File: config.mk
export PLATFORM = asap7
export DESIGN_NAME = mmio_timer_pwm
export DESIGN_NICKNAME = d
export VERILOG_FILES = /design/src/rtl/mmio_timer_pwm.sv
export SDC_FILE = /design/constraint.sdc
export NUM_CORES = 1
export LEC_CHECK = 0
export BUFFER_PORTS_ARGS = -buffer_cell BUFx4_ASAP7_75t_R
export CAP_MARGIN = 25
export CORE_AREA = 1 1 17.5 17.7
export CORNER = TC
export CTS_BUF_LIST = BUFx4_ASAP7_75t_R
export CTS_CLUSTER_DIAMETER = 5
export DETAILED_ROUTE_END_ITERATION = 8
export DIE_AREA = 0 0 18.5 18.7
export HOLD_SLACK_MARGIN = 5.0
export PLACE_DENSITY = 0.74
export SYNTH_ARGS = -nofsm -noshare
export SYNTH_HDL_FRONTEND = slang
export SYNTH_SLANG_ARGS = --single-unit
File: constraint.sdc
# times in ps, capacitances in fF
create_clock -name clk -period 360 [get_ports clk]
set_input_delay 36 -clock clk [delete_from_list [all_inputs] [get_ports clk]]
set_output_delay 36 -clock clk [all_outputs]
set_load 0.5 [all_outputs]
File: src/rtl/mmio_timer_pwm.sv
// Memory-mapped responder for the core's load/store port: four 8-bit PWM duty
// registers plus free-running microsecond and millisecond counters.
module mmio_timer_pwm #(
  parameter int unsigned CLK_FREQ_HZ = 12000000,
  parameter logic [31:0] BASE_ADDR   = 32'hFFFF_FFF0
) (
  input  logic        clk,
  input  logic        rst_n,
  input  logic        write_mem,
  input  logic [2:0]  funct3,
  input  logic [31:0] write_address,
  input  logic [31:0] write_data,
  input  logic [31:0] read_address,
  output logic [31:0] read_data,
  output logic        led,
  output logic        red,
  output logic        green,
  output logic        blue
);

  localparam int unsigned US_DIV  = CLK_FREQ_HZ / 1000000;
  localparam int unsigned US_W    = $clog2(US_DIV);
  localparam logic [US_W-1:0] US_LAST = US_W'(US_DIV - 1);
  localparam logic [9:0]  MS_LAST = 10'd999;
  localparam logic [31:0] ID_WORD = 32'h5057_4D31;

  localparam logic [2:0] F3_B  = 3'b000;
  localparam logic [2:0] F3_H  = 3'b001;
  localparam logic [2:0] F3_W  = 3'b010;
  localparam logic [2:0] F3_BU = 3'b100;
  localparam logic [2:0] F3_HU = 3'b101;

  logic [31:0]     duty_q, duty_d;
  logic [US_W-1:0] us_pre_q, us_pre_d;
  logic [9:0]      ms_pre_q, ms_pre_d;
  logic [31:0]     micros_q, micros_d;
  logic [31:0]     millis_q, millis_d;
  logic [7:0]      pwm_cnt_q, pwm_cnt_d;
  logic [3:0]      pins_q, pins_d;
  logic [31:0]     rd_word_q, rd_word_d;
  logic [1:0]      rd_off_q, rd_off_d;
  logic [2:0]      rd_funct3_q, rd_funct3_d;

  logic        wr_hit;
  logic [3:0]  wr_be;
  logic [31:0] wr_lanes;
  logic        us_tick;
  logic        ms_tick;

  // Store path: byte enables from size/alignment, data replicated across lanes.
  always_comb begin
    wr_hit   = write_mem && (write_address[31:4] == BASE_ADDR[31:4]) &&
               (write_address[3:2] == 2'b00);
    wr_be    = 4'b0000;
    wr_lanes = write_data;
    case (funct3)
      F3_B: begin
        wr_be    = 4'b0001 << write_address[1:0];
        wr_lanes = {4{write_data[7:0]}};
      end
      F3_H: begin
        if (!write_address[0]) begin
          wr_be = write_address[1] ? 4'b1100 : 4'b0011;
        end
        wr_lanes = {2{write_data[15:0]}};
      end
      F3_W: begin
        if (write_address[1:0] == 2'b00) begin
          wr_be = 4'b1111;
        end
      end
      default: wr_be = 4'b0000;
    endcase

    duty_d = duty_q;
    for (int i = 0; i < 4; i++) begin
      if (wr_hit && wr_be[i]) begin
        duty_d[i*8 +: 8] = wr_lanes[i*8 +: 8];
      end
    end
  end

  always_comb begin
    us_tick   = (us_pre_q == US_LAST);
    ms_tick   = us_tick && (ms_pre_q == MS_LAST);
    us_pre_d  = us_tick ? '0 : us_pre_q + 1'b1;
    micros_d  = micros_q + {31'd0, us_tick};
    ms_pre_d  = ms_pre_q;
    if (us_tick) begin
      ms_pre_d = ms_tick ? 10'd0 : ms_pre_q + 10'd1;
    end
    millis_d  = millis_q + {31'd0, ms_tick};
    pwm_cnt_d = pwm_cnt_q + 8'd1;
  end

  // Pins compare the current counter against the duty already in the register,
  // so a new duty shows up on the pins one cycle after the store.
  always_comb begin
    pins_d = 4'b0000;
    for (int i = 0; i < 4; i++) begin
      pins_d[i] = (pwm_cnt_q < duty_q[i*8 +: 8]);
    end
  end

  always_comb begin
    rd_word_d = 32'd0;
    if (read_address[31:4] == BASE_ADDR[31:4]) begin
      case (read_address[3:2])
        2'd0:    rd_word_d = duty_q;
        2'd1:    rd_word_d = micros_q;
        2'd2:    rd_word_d = millis_q;
        default: rd_word_d = ID_WORD;
      endcase
    end
    rd_off_d    = read_address[1:0];
    rd_funct3_d = funct3;
  end

  always_ff @(posedge clk or negedge rst_n) begin
    if (!rst_n) begin
      duty_q      <= '0;
      us_pre_q    <= '0;
      ms_pre_q    <= '0;
      micros_q    <= '0;
      millis_q    <= '0;
      pwm_cnt_q   <= '0;
      pins_q      <= '0;
      rd_word_q   <= '0;
      rd_off_q    <= '0;
      rd_funct3_q <= '0;
    end else begin
      duty_q      <= duty_d;
      us_pre_q    <= us_pre_d;
      ms_pre_q    <= ms_pre_d;
      micros_q    <= micros_d;
      millis_q    <= millis_d;
      pwm_cnt_q   <= pwm_cnt_d;
      pins_q      <= pins_d;
      rd_word_q   <= rd_word_d;
      rd_off_q    <= rd_off_d;
      rd_funct3_q <= rd_funct3_d;
    end
  end

  // Load extraction works on the registered word; misaligned half/word loads
  // fall through to the raw word.
  logic [7:0]  rd_byte;
  logic [15:0] rd_half;

  always_comb begin
    rd_byte   = rd_word_q[{rd_off_q, 3'b000} +: 8];
    rd_half   = rd_off_q[1] ? rd_word_q[31:16] : rd_word_q[15:0];
    read_data = rd_word_q;
    case (rd_funct3_q)
      F3_B:  read_data = {{24{rd_byte[7]}}, rd_byte};
      F3_BU: read_data = {24'd0, rd_byte};
      F3_H:  if (!rd_off_q[0]) read_data = {{16{rd_half[15]}}, rd_half};
      F3_HU: if (!rd_off_q[0]) read_data = {16'd0, rd_half};
      default: read_data = rd_word_q;
    endcase
  end

  assign led   = pins_q[0];
  assign red   = pins_q[1];
  assign green = pins_q[2];
  assign blue  = pins_q[3];

endmodule

* Word level (Yosys, flattened, before mapping)
Cells that the tools add are included.
** Storage, ports and cells
- Bits in latches :: 0
- ROM bits :: 0
- Memories :: 0
- Register bits after elaboration :: 159
- RAM bits :: 0
** Cells by class
- Divide/modulo/power cells :: 0
- $lt $le $gt $ge :: 4
- Multipliers :: 0
- Reductions and logical operators :: 12
- Multiplexer cells :: 13
- Shift operators :: 2
- $add $sub $neg :: 5
- Equality and inequality tests :: 11
- Bitwise logic cells :: 0
** Operator list (number)
- $pmux 32 s4 :: 1
- $mux 32 :: 3
- $pmux 32 s3 :: 1
- $add 32x1->32 :: 2
- $pmux 32 s2 :: 1
- $eq 28x28->1 const B :: 2
- $lt 8x8->1 :: 4
- $shiftx 32x6->8 :: 1
- $mux 16 :: 1
- $mux 4 :: 4
- $pmux 4 s3 :: 1
- $add 10x1->10 const B :: 1
- $eq 10x10->1 const B :: 1
- $mux 10 :: 1
- $add 8x1->8 const B :: 1
- $logic_and 1x1->1 :: 7
- $eq 3x1->1 const B :: 2
- $eq 3x3->1 const B :: 2
- $logic_not 2->1 :: 3
- $logic_not 3->1 :: 2
- $add 4x1->4 const B :: 1
- $eq 4x4->1 const B :: 1
- $shl 1x2->4 const A :: 1
- $eq 3x2->1 const B :: 1
- 2 further kinds :: 2

* Logic depth before layout (Yosys ltp)
Gate-level depths: netlist of the first run.
- Word-level depth :: 4
- Depth in mapped cells :: 10
- Gate-level depth less buffers :: 6

* Worst setup path before layout of the first run
No wires, ideal clock.
- Path kind :: reg2reg
- Start point :: register micros_q[1]
- End point :: register micros_q[27]
- Required time :: 341.1 ps
- Cell stages (with the launch flop) :: 8
- Library setup time :: 18.9 ps
- Data arrival time :: 363.5 ps
- Period minus slack after synthesis :: 382.4 ps
- Setup slack :: -22.4 ps
- Cells stage by stage :: DFFASRHQNx1 -> OR4x1 -> OR5x1 -> BUFx3 -> OR2x2 -> OR5x1 -> OR5x1 -> XOR2x2
** Between the ends
- Longest elaborated chain between the ends :: 1
** Ends and longest elaborated chain
- from (decl) :: line 36 : logic [31:0] micros_q, micros_d;
- from (signal assigned) :: line 135 : micros_q <= micros_d;
- $add 32x1->32 :: line 87 : micros_d = micros_q + {31'd0, us_tick};
- net micros_d[27] :: line 36
The timed path passes the listed nets, and every way through them passes these cells.
A chain may end at the register's enable or synchronous reset.

* Worst setup path in the final report of the first run
- Start point :: register rd_off_q[1]
- End point :: output port read_data[20]
** Between the ends
- Longest elaborated chain between the ends :: 3
** Ends and longest elaborated chain
- from (decl) :: line 41 : logic [1:0] rd_off_q, rd_off_d;
- from (signal assigned) :: line 140 : rd_off_q <= rd_off_d;
- parallel branches: the longest is 2 deep, another holds $shiftx 32x6->8
- $pmux 32 s4 (*) :: line 154 : case (rd_funct3_q)
- to (decl) :: line 14 : output logic [31:0] read_data,
Mark *: on every way between the ends.

==> results of run 1 <==
[power by group through the flow]
stage | logic [W] | registers, W | clock network (W)
2_1_floorplan | 0.0000675 | 0.000339 | 0
5_1_grt | 0.000138 | 0.000329 | 0.000296
4_1_cts | 0.000128 | 0.000329 | 0.000280
6_report | 0.000132 | 0.000329 | 0.000278
3_3_place_gp | 0.000119 | 0.000340 | 0
3_5_place_dp | 0.000120 | 0.000340 | 0
[timing repair]
action,4_1_cts,5_1_grt
pin swaps,8,9
setup buffers,8,6
endpoints found under the setup margin,38,39
hold endpoints to repair,84,25
hold buffers,32,13
gates resized for setup,30,1
cloned,1,0
[stage by stage]
stage,util (%),setup slack (ps),instances,total power [W],TNS [ps]
after global routing,61.9,-37.5,1427,0.000764,-1013
after detailed placement,59.0,-6.14,1337,0.000460,-11.7
after floorplan,-,-17.2,1066,0.000407,-73.6
final,61.9,-19.6,1427,0.000739,-475
after CTS,61.4,-19.5,1408,0.000737,-474
after global placement,59.0,-4.57,1337,0.000459,-9.04
[critical path, cell delays in order (launching register included)]
cell                     delay [ps]
DFFASRHQNx1_ASAP7_75t_R          77
AND2x2_ASAP7_75t_R               31
AOI21x1_ASAP7_75t_R              14
AO21x1_ASAP7_75t_R               24
AND4x1_ASAP7_75t_R               38
AOI21x1_ASAP7_75t_R              19
BUFx6f_ASAP7_75t_R               28
OAI21x1_ASAP7_75t_R              12
BUFx4f_ASAP7_75t_R               20
[cells by family (layout without fill, tap and decap cells)]
kind of cell	after synthesis	count (layout)	synth area share [%]
AO/OA/AOI/OAI	237	237	19.9
AND/OR/NAND/NOR	299	299	20.5
adder cells (fa/ha/maj)	6	6	0.588
other	1	159	0.0327
flip-flops	159	159	45.0
XOR/XNOR	72	72	8.62
buffers and inverters	134	373	5.38
[worst min path at each step]
| stage | to | cells after the start |
|---|---|---|
| CTS | duty_q[1] | 3 |
| global placement | rd_off_q[0] | 1 |
| finish | rd_funct3_q[1] | 3 |
| global route | duty_q[26] | 3 |
| detailed placement | rd_off_q[0] | 1 |
| floorplan | duty_q[0] | 0 |
[cells in the final DEF (no fill, tap or decap), types with 20 or more instances in the layout]
cell type / count
AO21x1_ASAP7_75t_R: 53
AND2x2_ASAP7_75t_R: 67
OR3x1_ASAP7_75t_R: 47
OA211x2_ASAP7_75t_R: 40
DFFASRHQNx1_ASAP7_75t_R: 159
NAND2x1_ASAP7_75t_R: 80
OR4x1_ASAP7_75t_R: 20
TIEHIx1_ASAP7_75t_R: 159
BUFx3_ASAP7_75t_R: 66
OR5x1_ASAP7_75t_R: 20
OA21x2_ASAP7_75t_R: 61
XOR2x2_ASAP7_75t_R: 59
BUFx4f_ASAP7_75t_R: 24
OAI21x1_ASAP7_75t_R: 24
BUFx2_ASAP7_75t_R: 45
NOR2x1_ASAP7_75t_R: 21
INVx1_ASAP7_75t_R: 89
BUFx4_ASAP7_75t_R: 131
[layer usage]
metal / wire length [um] / GRT usage, % / vias to the layer above / part of all wire, %
M3: 1480 / 21.2 / 603 / 51
M4: 280 / 2.22 / 108 / 9.6
M5: 113 / 3.24 / 0 / 3.9
M6: 0 / 0 / 0 / 0
M7: 0 / 0 / - / 0
M2: 1040 / 23.5 / 5512 / 36
M1: - / - / 3766 / -
[cells in the mapped netlist]
| cell type | instances | area share [%] |
|---|---|---|
| AND2x2_ASAP7_75t_R | 67 | 4.4 |
| AND3x1_ASAP7_75t_R | 8 | 0.52 |
| AND4x1_ASAP7_75t_R | 12 | 0.91 |
| AND5x1_ASAP7_75t_R | 6 | 0.52 |
| AO21x1_ASAP7_75t_R | 53 | 3.5 |
| AO221x1_ASAP7_75t_R | 9 | 0.98 |
| AO22x1_ASAP7_75t_R | 4 | 0.39 |
| AO32x1_ASAP7_75t_R | 7 | 0.61 |
| AOI211x1_ASAP7_75t_R | 2 | 0.26 |
| AOI21x1_ASAP7_75t_R | 10 | 0.87 |
| AOI22x1_ASAP7_75t_R | 1 | 0.11 |
| BUFx2_ASAP7_75t_R | 43 | 2.3 |
| BUFx3_ASAP7_75t_R | 2 | 0.13 |
| DFFASRHQNx1_ASAP7_75t_R | 159 | 45 |
| INVx1_ASAP7_75t_R | 89 | 2.9 |
| MAJx2_ASAP7_75t_R | 6 | 0.59 |
| NAND2x1_ASAP7_75t_R | 80 | 5.2 |
| NOR2x1_ASAP7_75t_R | 21 | 1.4 |
| OA211x2_ASAP7_75t_R | 40 | 3.5 |
| OA21x2_ASAP7_75t_R | 61 | 4.6 |
| OA222x2_ASAP7_75t_R | 5 | 0.65 |
| OA22x2_ASAP7_75t_R | 2 | 0.22 |
| OA31x2_ASAP7_75t_R | 1 | 0.16 |
| OAI21x1_ASAP7_75t_R | 24 | 2.1 |
| OAI22x1_ASAP7_75t_R | 18 | 2.0 |
| OR2x2_ASAP7_75t_R | 18 | 1.2 |
| OR3x1_ASAP7_75t_R | 47 | 3.1 |
| OR4x1_ASAP7_75t_R | 20 | 1.5 |
| OR5x1_ASAP7_75t_R | 20 | 1.7 |
| TIEHIx1_ASAP7_75t_R | 1 | 0.033 |
| XNOR2x2_ASAP7_75t_R | 13 | 1.6 |
| XOR2x2_ASAP7_75t_R | 59 | 7.1 |
[final cells by class]
class	count	area, um2
tie cells	159	6.95
well taps	122	3.56
clock buffers	17	1.74
multi-input cells	614	66.4
repair buffers	254	24.3
clock inverters	13	0.904
inverters	89	3.89
fillers	1404	103
flip-flops and latches	159	60.3
[registers in the layout, summed over array words and instances (netlist names), 3 cells and up]
| signal | flops |
|---|---|
| ms_pre_q | 10 |
| rd_word_q | 32 |
| micros_q | 32 |
| pwm_cnt_q | 8 |
| us_pre_q | 4 |
| duty_q | 32 |
| pins_q | 4 |
| rd_funct3_q | 3 |
| millis_q | 32 |
==> impl_metrics.json, run 1 <==
{
  "outcome": "complete, but fails checks",
  "failed_checks": "setup timing",
  "worst_r2r_startpoint": "us_pre_q[0]",
  "die-area_um2": 346,
  "required_ps": 324,
  "cp.arrival_ps": 344,
  "final_number_of_max_transition_violations": 0,
  "clock-skew-final_ps": 5.35,
  "avgSynthCellArea_um2": 0.147,
  "cts.path.max_buffers": 2,
  "cp-startpoint": "rd_off_q[1]",
  "floorplan.io_pins": 138,
  "final_layout_size_suffix_gt1_share_pct": 42.6,
  "synth.distinct_cells": 32,
  "row_count": 61,
  "setup.worst_path.class": "reg2out",
  "timing.critical_path.to": "read_data[20]",
  "io_buffer_count": 137,
  "first_global_vias": 9271,
  "clkTransAtPathRegs_ps": 26,
  "design.core.area_um2": 271,
  "power_report.internal_total_w": 0.000489,
  "post_layout_instance_area_um2": 168,
  "worst_skew_pair.late_latency_ps": 77,
  "power_per_cell_area_nw_per_um2": 4400,
  "route.detailed.vias_per_inst": 7.00,
  "path_max_fanout": 8,
  "route.final.wire_length_um": 2920,
  "rsz0062_at_grt": "true",
  "syn_area_um2": 134,
  "tritoncts_clock_tree": "built",
  "post-route-drc-count": 0,
  "report.final.setup_viol": 34,
  "finalHoldViolations": 0,
  "timing.critical_path.from_type": "flop",
  "initial_core_util_pct": 49.4,
  "timing_worst_slew_pin_value_ps": 199,
  "die_span_x_um": 18.5,
  "grt_max_degree": 71,
  "switching_share_pct": 33.7,
  "grtUsageTotal_pct": 10.3,
  "area_delta_synth_final_pct": 25.4,
  "ctsHtreeMaxLevel": 4,
  "max_capacitance_violation_count": 0,
  "synth_seq_area_share_pct": 45.0,
  "yosysWarnings": 1,
  "antenna_violating_nets_post_route": 0,
  "tritoncts_num_sinks": 159,
  "hold-worst-slack_ps": 9.53,
  "setup_slack_ps": -19.6,
  "gpl.final_weighted_congestion": 0.588,
  "drt_first_iter_violations": 299,
  "power_frac_seq_pct": 44.6,
  "r2r.worst_path.cells": 6,
  "slack_of_the_worst_reg_to_reg_path_ps": -2,
  "wl_per_cell_um": 2.05,
  "power.ir.vdd_worst_mv": 2.39,
  "max_freq_mhz": 2630,
  "post_synth_inst_count": 908,
  "firstDrtPassIters": 4,
  "total_switching_power_w": 0.000249,
  "cts_buffers": 17,
  "antenna_cells": 0,
  "seq_cells_post_synth": 159,
  "die_h_um": 18.7,
  "fin_nets": 1396,
  "critical_path.reg2reg.endpoint": "millis_q[22]",
  "layout_min_cycle_time_ps": 380,
  "critical_path.endpoint_type": "primary output",
  "dr_total_vias": 9989,
  "power.static_leakage_nw": 142,
  "grt_first_pass_wirelength_um": 4600,
  "power.share.combinational_pct": 17.9,
  "finalCritPeriodShare_pct": 105,
  "timing.hold.worst.start": "funct3[1]",
  "grt_overflow": 0,
  "slew_headroom_pct": 37.7,
  "cts_root_buf": "BUFx4_ASAP7_75t_R",
  "clock_power_share_pct": 37.6,
  "place.detailed.hpwl_um": 2260,
  "hold_path_class": "in2reg",
  "cell_area_after_placement_um2": 160
}
(Power assumes the default switching activity.)
==> inputs of run 2 (changes only) <==
Settings changed: ABC_AREA from default to 1, CORE_AREA 1 1 17.5 17.7 to 1 1 18.9 19.1, DIE_AREA 0 0 18.5 18.7 to 0 0 19.9 20.1, PLACE_DENSITY 0.74 to 0.73.
==> run 2 against run 1 <==
Against the previous run:
- the flow still finishes with violations (setup timing)
- die area grew 16%
- clock skew is 1.8 ps higher
- via count is 17% higher
- power is 0.39% lower
- hold slack lost 1.0 ps
- clock-buffer cell count stayed put
- design area increased by 12%
==> impl_metrics.json, run 2 <==
{
  "cp.arrival_ps": 328,
  "critical_path.slowest_cell": "DFFASRHQNx1_ASAP7_75t_R",
  "row_count": 66,
  "slowest_delay_ps": 65,
  "first_global_vias": 10700,
  "outcome": "complete, but fails checks",
  "slack_of_the_worst_reg_to_reg_path_ps": 37,
  "antenna_cells": 0,
  "die-area_um2": 400,
  "final_layout_size_suffix_gt1_share_pct": 29.1,
  "tritoncts_clock_tree": "built",
  "cts.path.max_buffers": 2,
  "fin_nets": 1575,
  "syn_area_um2": 157,
  "rsz0062_at_grt": "true",
  "initial_core_util_pct": 49.3,
  "wl_per_cell_um": 2.23,
  "design_power_total_w": 0.000736,
  "critical_path.endpoint_type": "primary output",
  "synth.top_cell.area_share_pct": 38.4,
  "synthMostInstantiatedCell": "INVx1_ASAP7_75t_R",
  "max_capacitance_violation_count": 0,
  "post_synth_inst_count": 1130,
  "yosysWarnings": 1,
  "setup.worst_path.class": "reg2out",
  "route.detailed.vias_per_inst": 7.23,
  "gpl.final_weighted_congestion": 0.599,
  "finalHoldViolations": 0,
  "worst_skew_pair.late_latency_ps": 80,
  "path_max_fanout": 8,
  "area_delta_synth_final_pct": 20.1,
  "cp_top_family": "compound AO/OA/AOI/OAI gates",
  "io_buffer_count": 137,
  "firstDrtPassIters": 6,
  "die_h_um": 20.1,
  "cts_root_buf": "BUFx4_ASAP7_75t_R",
  "synth_ff_type": "DFFASRHQNx1_ASAP7_75t_R",
  "final_number_of_max_transition_violations": 0,
  "post-synth-top-area-cell": "DFFASRHQNx1_ASAP7_75t_R",
  "yosys-top-cells-area": "DFFASRHQNx1_ASAP7_75t_R (38%), XOR2x2_ASAP7_75t_R (6.1%), NOR2x1_ASAP7_75t_R (6.0%), INVx1_ASAP7_75t_R (5.2%), NOR3x1_ASAP7_75t_R (4.3%)",
  "avgSynthCellArea_um2": 0.139,
  "grtUsageTotal_pct": 11.1,
  "seqCellArea_um2": 60.3,
  "place.detailed.hpwl_um": 2890,
  "required_ps": 324,
  "synth_seq_area_share_pct": 38.4,
  "design.core.area_um2": 319,
  "power.ir.vdd_worst_mv": 1.77,
  "post-route-drc-count": 0,
  "slew_headroom_pct": 41.8,
  "worst-path-buf-inv": 3,
  "ctsHtreeMaxLevel": 4,
  "clkTransAtPathRegs_ps": 30,
  "cp-startpoint": "rd_off_q[0]",
  "seq_cells_post_synth": 159,
  "dr_total_vias": 11700,
  "n_fill_cell": 1608,
  "critical_path.most_common_cell": "OA21x2_ASAP7_75t_R",
  "grt_overflow": 0,
  "power_per_cell_area_nw_per_um2": 3900,
  "whs_path_depth": 4,
  "grt_first_pass_wirelength_um": 5640,
  "tritoncts_num_sinks": 159,
  "power.static_leakage_nw": 143,
  "failed_checks": "setup timing",
  "critical_path.cell_chain": "BUFx3, INVx5, NOR2x2, AO22x1, OA21x2, OA21x2, AO21x2, BUFx6f",
  "synth.distinct_cells": 42,
  "setup_slack_ps": -3.98,
  "final_common_cell": "INVx1_ASAP7_75t_R",
  "max_freq_mhz": 2750,
  "timing.critical_path.from_type": "flop",
  "die_span_x_um": 19.9,
  "layout_min_cycle_time_ps": 364,
  "antenna_violating_nets_post_route": 0,
  "whs_endpoint": "duty_q[2]",
  "cts_buffers": 17,
  "worst_r2r_startpoint": "us_pre_q[0]",
  "timing.hold.worst.start": "write_data[2]",
  "critical_path.reg2reg.endpoint": "millis_q[16]",
  "hold_path_class": "in2reg",
  "grt_max_degree": 66,
  "floorplan.io_pins": 138,
  "route.final.wire_length_um": 3610,
  "r2r.worst_path.cells": 8,
  "clock-skew-final_ps": 7.17,
  "mostFrequentLayoutCells": "INVx1_ASAP7_75t_R (186), DFFASRHQNx1_ASAP7_75t_R (159), TIEHIx1_ASAP7_75t_R (159)",
  "setup-tns-final_ps": -37.6,
  "multiInputGateArea_um2": 84.3,
  "synth.top_cells.by_count": "INVx1_ASAP7_75t_R (187), DFFASRHQNx1_ASAP7_75t_R (159), NOR2x1_ASAP7_75t_R (108)",
  "report.final.setup_viol": 16,
  "drt_first_iter_violations": 351,
  "share_of_flip_flops_with_an_asynchronous_set_or_reset_after_synthesis_pct": 100,
  "timing_worst_slew_pin_value_ps": 186,
  "finalCritPeriodShare_pct": 101
}
[run 2: cell count changes after synthesis, sizes merged, moves of 20 or more]
cell	delta
AO221	+30
AND3	+69
AND4	+30
OR3	-43
NOR3	+44
NOR2	+95
AND2	-47
OR5	-20
OA211	-36
AOI21	+28
NAND3	+33
INV	+107
[run 2: cell families (layout without fill, tap and decap cells)]
logic type	Yosys count	after routing	synth area share, %
AOI/OAI and AO/OA	248	250	18.3
xor gates and xnor gates	64	64	6.54
adders and majority gates	4	4	0.335
DFF	159	159	38.4
and+or+nand+nor	416	416	28.4
other	1	159	0.0279
buffers and inverters	238	434	7.99
[run 2: worst max-delay path by stage]
stage | end | slack [ps] | cells after the start
after global placement | read_data[25] | 40 | 7
after floorplan | read_data[21] | 62 | 9
after detailed placement | read_data[27] | 35 | 7
after CTS | read_data[27] | -5 | 8
after global routing | read_data[30] | -19 | 8
final | read_data[30] | -4 | 8
[run 2: worst min-delay path, delay by kind of cell]
| family | cells | cell delay [ps] |
|---|---|---|
| buf+inv | 2 | 41 |
| simple gates | 2 | 28 |
[run 2: through the flow]
stage / hold slack (ps) / instances / utilization, % / worst slack, ps / instance area (um2)
finish: 8.48 / 1618 / 59.2 / -3.98 / 188
global route: 5.00 / 1618 / 59.2 / -18.6 / 188
CTS: 5.16 / 1613 / 59.0 / -5.17 / 188
detailed placement: 49.1 / 1533 / 56.4 / 35.1 / 180
global placement: 49.1 / 1533 / 56.4 / 40.3 / 180
floorplan: 14.8 / 1288 / - / 61.5 / 164
[run 2: layout make-up]
cell class | count | share of cell area (%)
clock buffer | 17 | 0.921
clock inverter | 15 | 1.05
multi-input combinational | 734 | 44.7
sequential | 159 | 32.0
timing repair buffer | 206 | 10.9
tie | 159 | 3.69
inverter | 196 | 4.66
tap | 132 | 2.04
[run 2: repair_timing]
item                                   4_1_cts  5_1_grt
resized for setup                           33        0
cloned                                       3        0
endpoints found under the hold margin       50        5
pin swaps                                    5        9
setup buffers                                9        1
hold buffers                                36        4
setup endpoints to repair                   32       32
[run 2: per-layer routing]
| metal | routed length, um | GRT usage (%) | vias up |
|---|---|---|---|
| M4 | 451 | 2.93 | 107 |
| M6 | 0 | 0.0161 | 2 |
| M7 | 2 | 0.0700 | - |
| M3 | 1780 | 22.1 | 847 |
| M5 | 120 | 2.93 | 2 |
| M2 | 1260 | 26.4 | 6393 |
| M1 | - | - | 4347 |
[run 2: power by group]
group,switching (W),total (W),internal [W]
registers,0.00000116,0.000300,0.000299
clock network,0.000205,0.000311,0.000106
logic,0.0000665,0.000124,0.0000577
total,0.000273,0.000736,0.000463
==> inputs of run 3 (changes only) <==
Settings changed: ABC_AREA 1 to default, CAP_MARGIN 25 to 10, CORE_AREA 1 1 18.9 19.1 to 1 1 19.4 19.6, DIE_AREA 0 0 19.9 20.1 to 0 0 20.4 20.6, PLACE_DENSITY 0.73 to default.
==> run 3 against run 2 <==
Against the previous run:
- the flow still finishes with violations (setup timing)
- register-to-register slack worse by 32 ps
- design area decreased by 9.9%
- combinational power rose by 6%
- hold slack got worse by 0.49 ps
- sequential cell count stayed put
- maximum frequency is 4.5% lower
- critical path type unchanged
- largest cell class unchanged
==> impl_metrics.json, run 3 (same netlist as run 1, synthesis figures left out) <==
{
  "tritoncts_clock_tree": "built",
  "max_freq_mhz": 2620,
  "outcome": "complete, but fails checks",
  "grt_max_degree": 48,
  "die-area_um2": 420,
  "hold_path_class": "in2async",
  "drt_first_iter_violations": 204,
  "ctsHtreeMaxLevel": 4,
  "final_number_of_max_transition_violations": 0,
  "grt_overflow": 0,
  "area_delta_synth_final_pct": 26.7,
  "antenna_violating_nets_post_route": 0,
  "grtUsageTotal_pct": 8.88,
  "failed_checks": "setup timing",
  "clkTransAtPathRegs_ps": 31,
  "clock-skew-final_ps": 7.05,
  "critical_path.endpoint_type": "primary output",
  "tritoncts_num_sinks": 159,
  "required_ps": 324,
  "post-route-drc-count": 0,
  "finalHoldViolations": 0,
  "first_global_vias": 9112,
  "power.share.combinational_pct": 16.7,
  "power.static_leakage_nw": 142,
  "place.detailed.hpwl_um": 2400,
  "wl_per_cell_um": 2.11,
  "power.ir.vdd_worst_mv": 1.68,
  "clock_power_share_pct": 41.6,
  "worst_skew_pair.late_latency_ps": 80,
  "setup_slack_ps": -21.2,
  "seqCellArea_um2": 60.3,
  "dr_total_vias": 9947,
  "n_fill_cell": 1762,
  "power_report.internal_total_w": 0.000503,
  "die_h_um": 20.6,
  "cp.arrival_ps": 345,
  "row_count": 68,
  "cts.path.max_buffers": 2,
  "design.core.area_um2": 337,
  "power_per_cell_area_nw_per_um2": 4640,
  "gpl.final_weighted_congestion": 0.605,
  "total_switching_power_w": 0.000284,
  "report.final.setup_viol": 32,
  "firstDrtPassIters": 4,
  "io_buffer_count": 137,
  "floorplan.io_pins": 138,
  "grt_first_pass_wirelength_um": 4740,
  "route.final.wire_length_um": 3050,
  "cts_buffers": 17,
  "initial_core_util_pct": 39.7,
  "finish.utilization_pct": 50.3,
  "timing.critical_path.from_type": "flop",
  "setup.worst_path.class": "reg2out",
  "switching_share_pct": 36.1,
  "cts_root_buf": "BUFx4_ASAP7_75t_R",
  "multiInputGateArea_um2": 66.4,
  "power_frac_seq_pct": 41.7,
  "max_capacitance_violation_count": 0,
  "path_max_fanout": 8,
  "rsz0062_at_grt": "true",
  "mostFrequentLayoutCells": "DFFASRHQNx1_ASAP7_75t_R (159), TIEHIx1_ASAP7_75t_R (159), BUFx4_ASAP7_75t_R (131)",
  "final_layout_size_suffix_gt1_share_pct": 42.7,
  "finalCritPeriodShare_pct": 106,
  "timing_worst_slew_pin_value_ps": 221,
  "antenna_cells": 0,
  "layout_min_cycle_time_ps": 381,
  "die_span_x_um": 20.4,
  "design_power_total_w": 0.000788,
  "route.detailed.vias_per_inst": 6.89,
  "fin_nets": 1396,
  "slew_headroom_pct": 30.9
}
run 3: changes by cell type in the layout (fill, tap and decap cells not counted), sizes merged, moves of 28 or more:
cell,before,now
NOR3,44,0
INV,208,100
AND4,42,12
AOI21,38,10
AND2,20,67
AND3,77,8
NOR2,116,21
AO221,39,9
NAND3,33,0
OA211,4,40
OR3,4,47
BUF,223,271
run 3: area by class of cell:
class | count | share of cell area, %
clock inverters | 15 | 1.41
tie cells | 159 | 4.10
flip-flops and latches | 159 | 35.5
well taps | 136 | 2.34
inverters | 89 | 2.29
clock buffers | 17 | 1.02
multi-input cells | 614 | 39.1
repair buffers | 254 | 14.2
run 3: worst paths after layout:
kind                                 end  depth (start not counted)  slack [ps]            start
min reg2reg                 pwm_cnt_q[0]                          0          62     pwm_cnt_q[0]
min in group clk             rd_off_q[0]                          4          14  read_address[0]
max in group asynchronous   rd_word_q[2]                          4         247            rst_n
max reg2reg                 millis_q[22]                          6           5      us_pre_q[0]
min                            duty_q[3]                          4           8            rst_n
max                        read_data[17]                          8         -21      rd_off_q[1]
run 3: through the flow:
stage,instances,setup WS [ps],TNS (ps),area (um2),hold slack (ps)
2_1_floorplan,1066,-17.2,-73.6,141,14.8
3_5_place_dp,1353,2.09,0,161,49.1
5_1_grt,1443,-38.1,-1046,170,7.52
6_report,1443,-21.2,-511,170,7.99
3_3_place_gp,1353,3.67,0,161,49.3
4_1_cts,1438,-23.9,-602,169,5.02
run 3: power groups by stage:
| stage | logic, W | registers (W) | clock network, W |
|---|---|---|---|
| global route | 0.000139 | 0.000328 | 0.000349 |
| detailed placement | 0.000120 | 0.000340 | 0 |
| global placement | 0.000120 | 0.000340 | 0 |
| floorplan | 0.0000675 | 0.000339 | 0 |
| CTS | 0.000131 | 0.000329 | 0.000333 |
| finish | 0.000132 | 0.000329 | 0.000327 |
run 3: repair_timing:
action                                  in CTS  in global routing
cloned                                       1                  0
setup buffers                                5                  3
hold buffers                                47                  2
pin swaps                                   10                  8
endpoints found under the setup margin      35                 39
resized for setup                           30                  0
hold endpoints to repair                    83                  2
run 3: metal layers:
| layer | track usage, % | wire length, um |
|---|---|---|
| M2 | 21.2 | 1190 |
| M3 | 17.6 | 1490 |
| M4 | 1.94 | 240 |
| M5 | 2.82 | 125 |
| M6 | 0 | 0 |
| M7 | 0 | 0 |
run 3: worst max-delay path: stages (launching register included):
cell,delay [ps]
DFFASRHQNx1_ASAP7_75t_R,77
AND2x2_ASAP7_75t_R,31
AOI21x1_ASAP7_75t_R,14
AO21x1_ASAP7_75t_R,24
AND4x1_ASAP7_75t_R,38
AOI21x1_ASAP7_75t_R,19
BUFx6f_ASAP7_75t_R,28
OAI21x1_ASAP7_75t_R,12
BUFx4f_ASAP7_75t_R,20
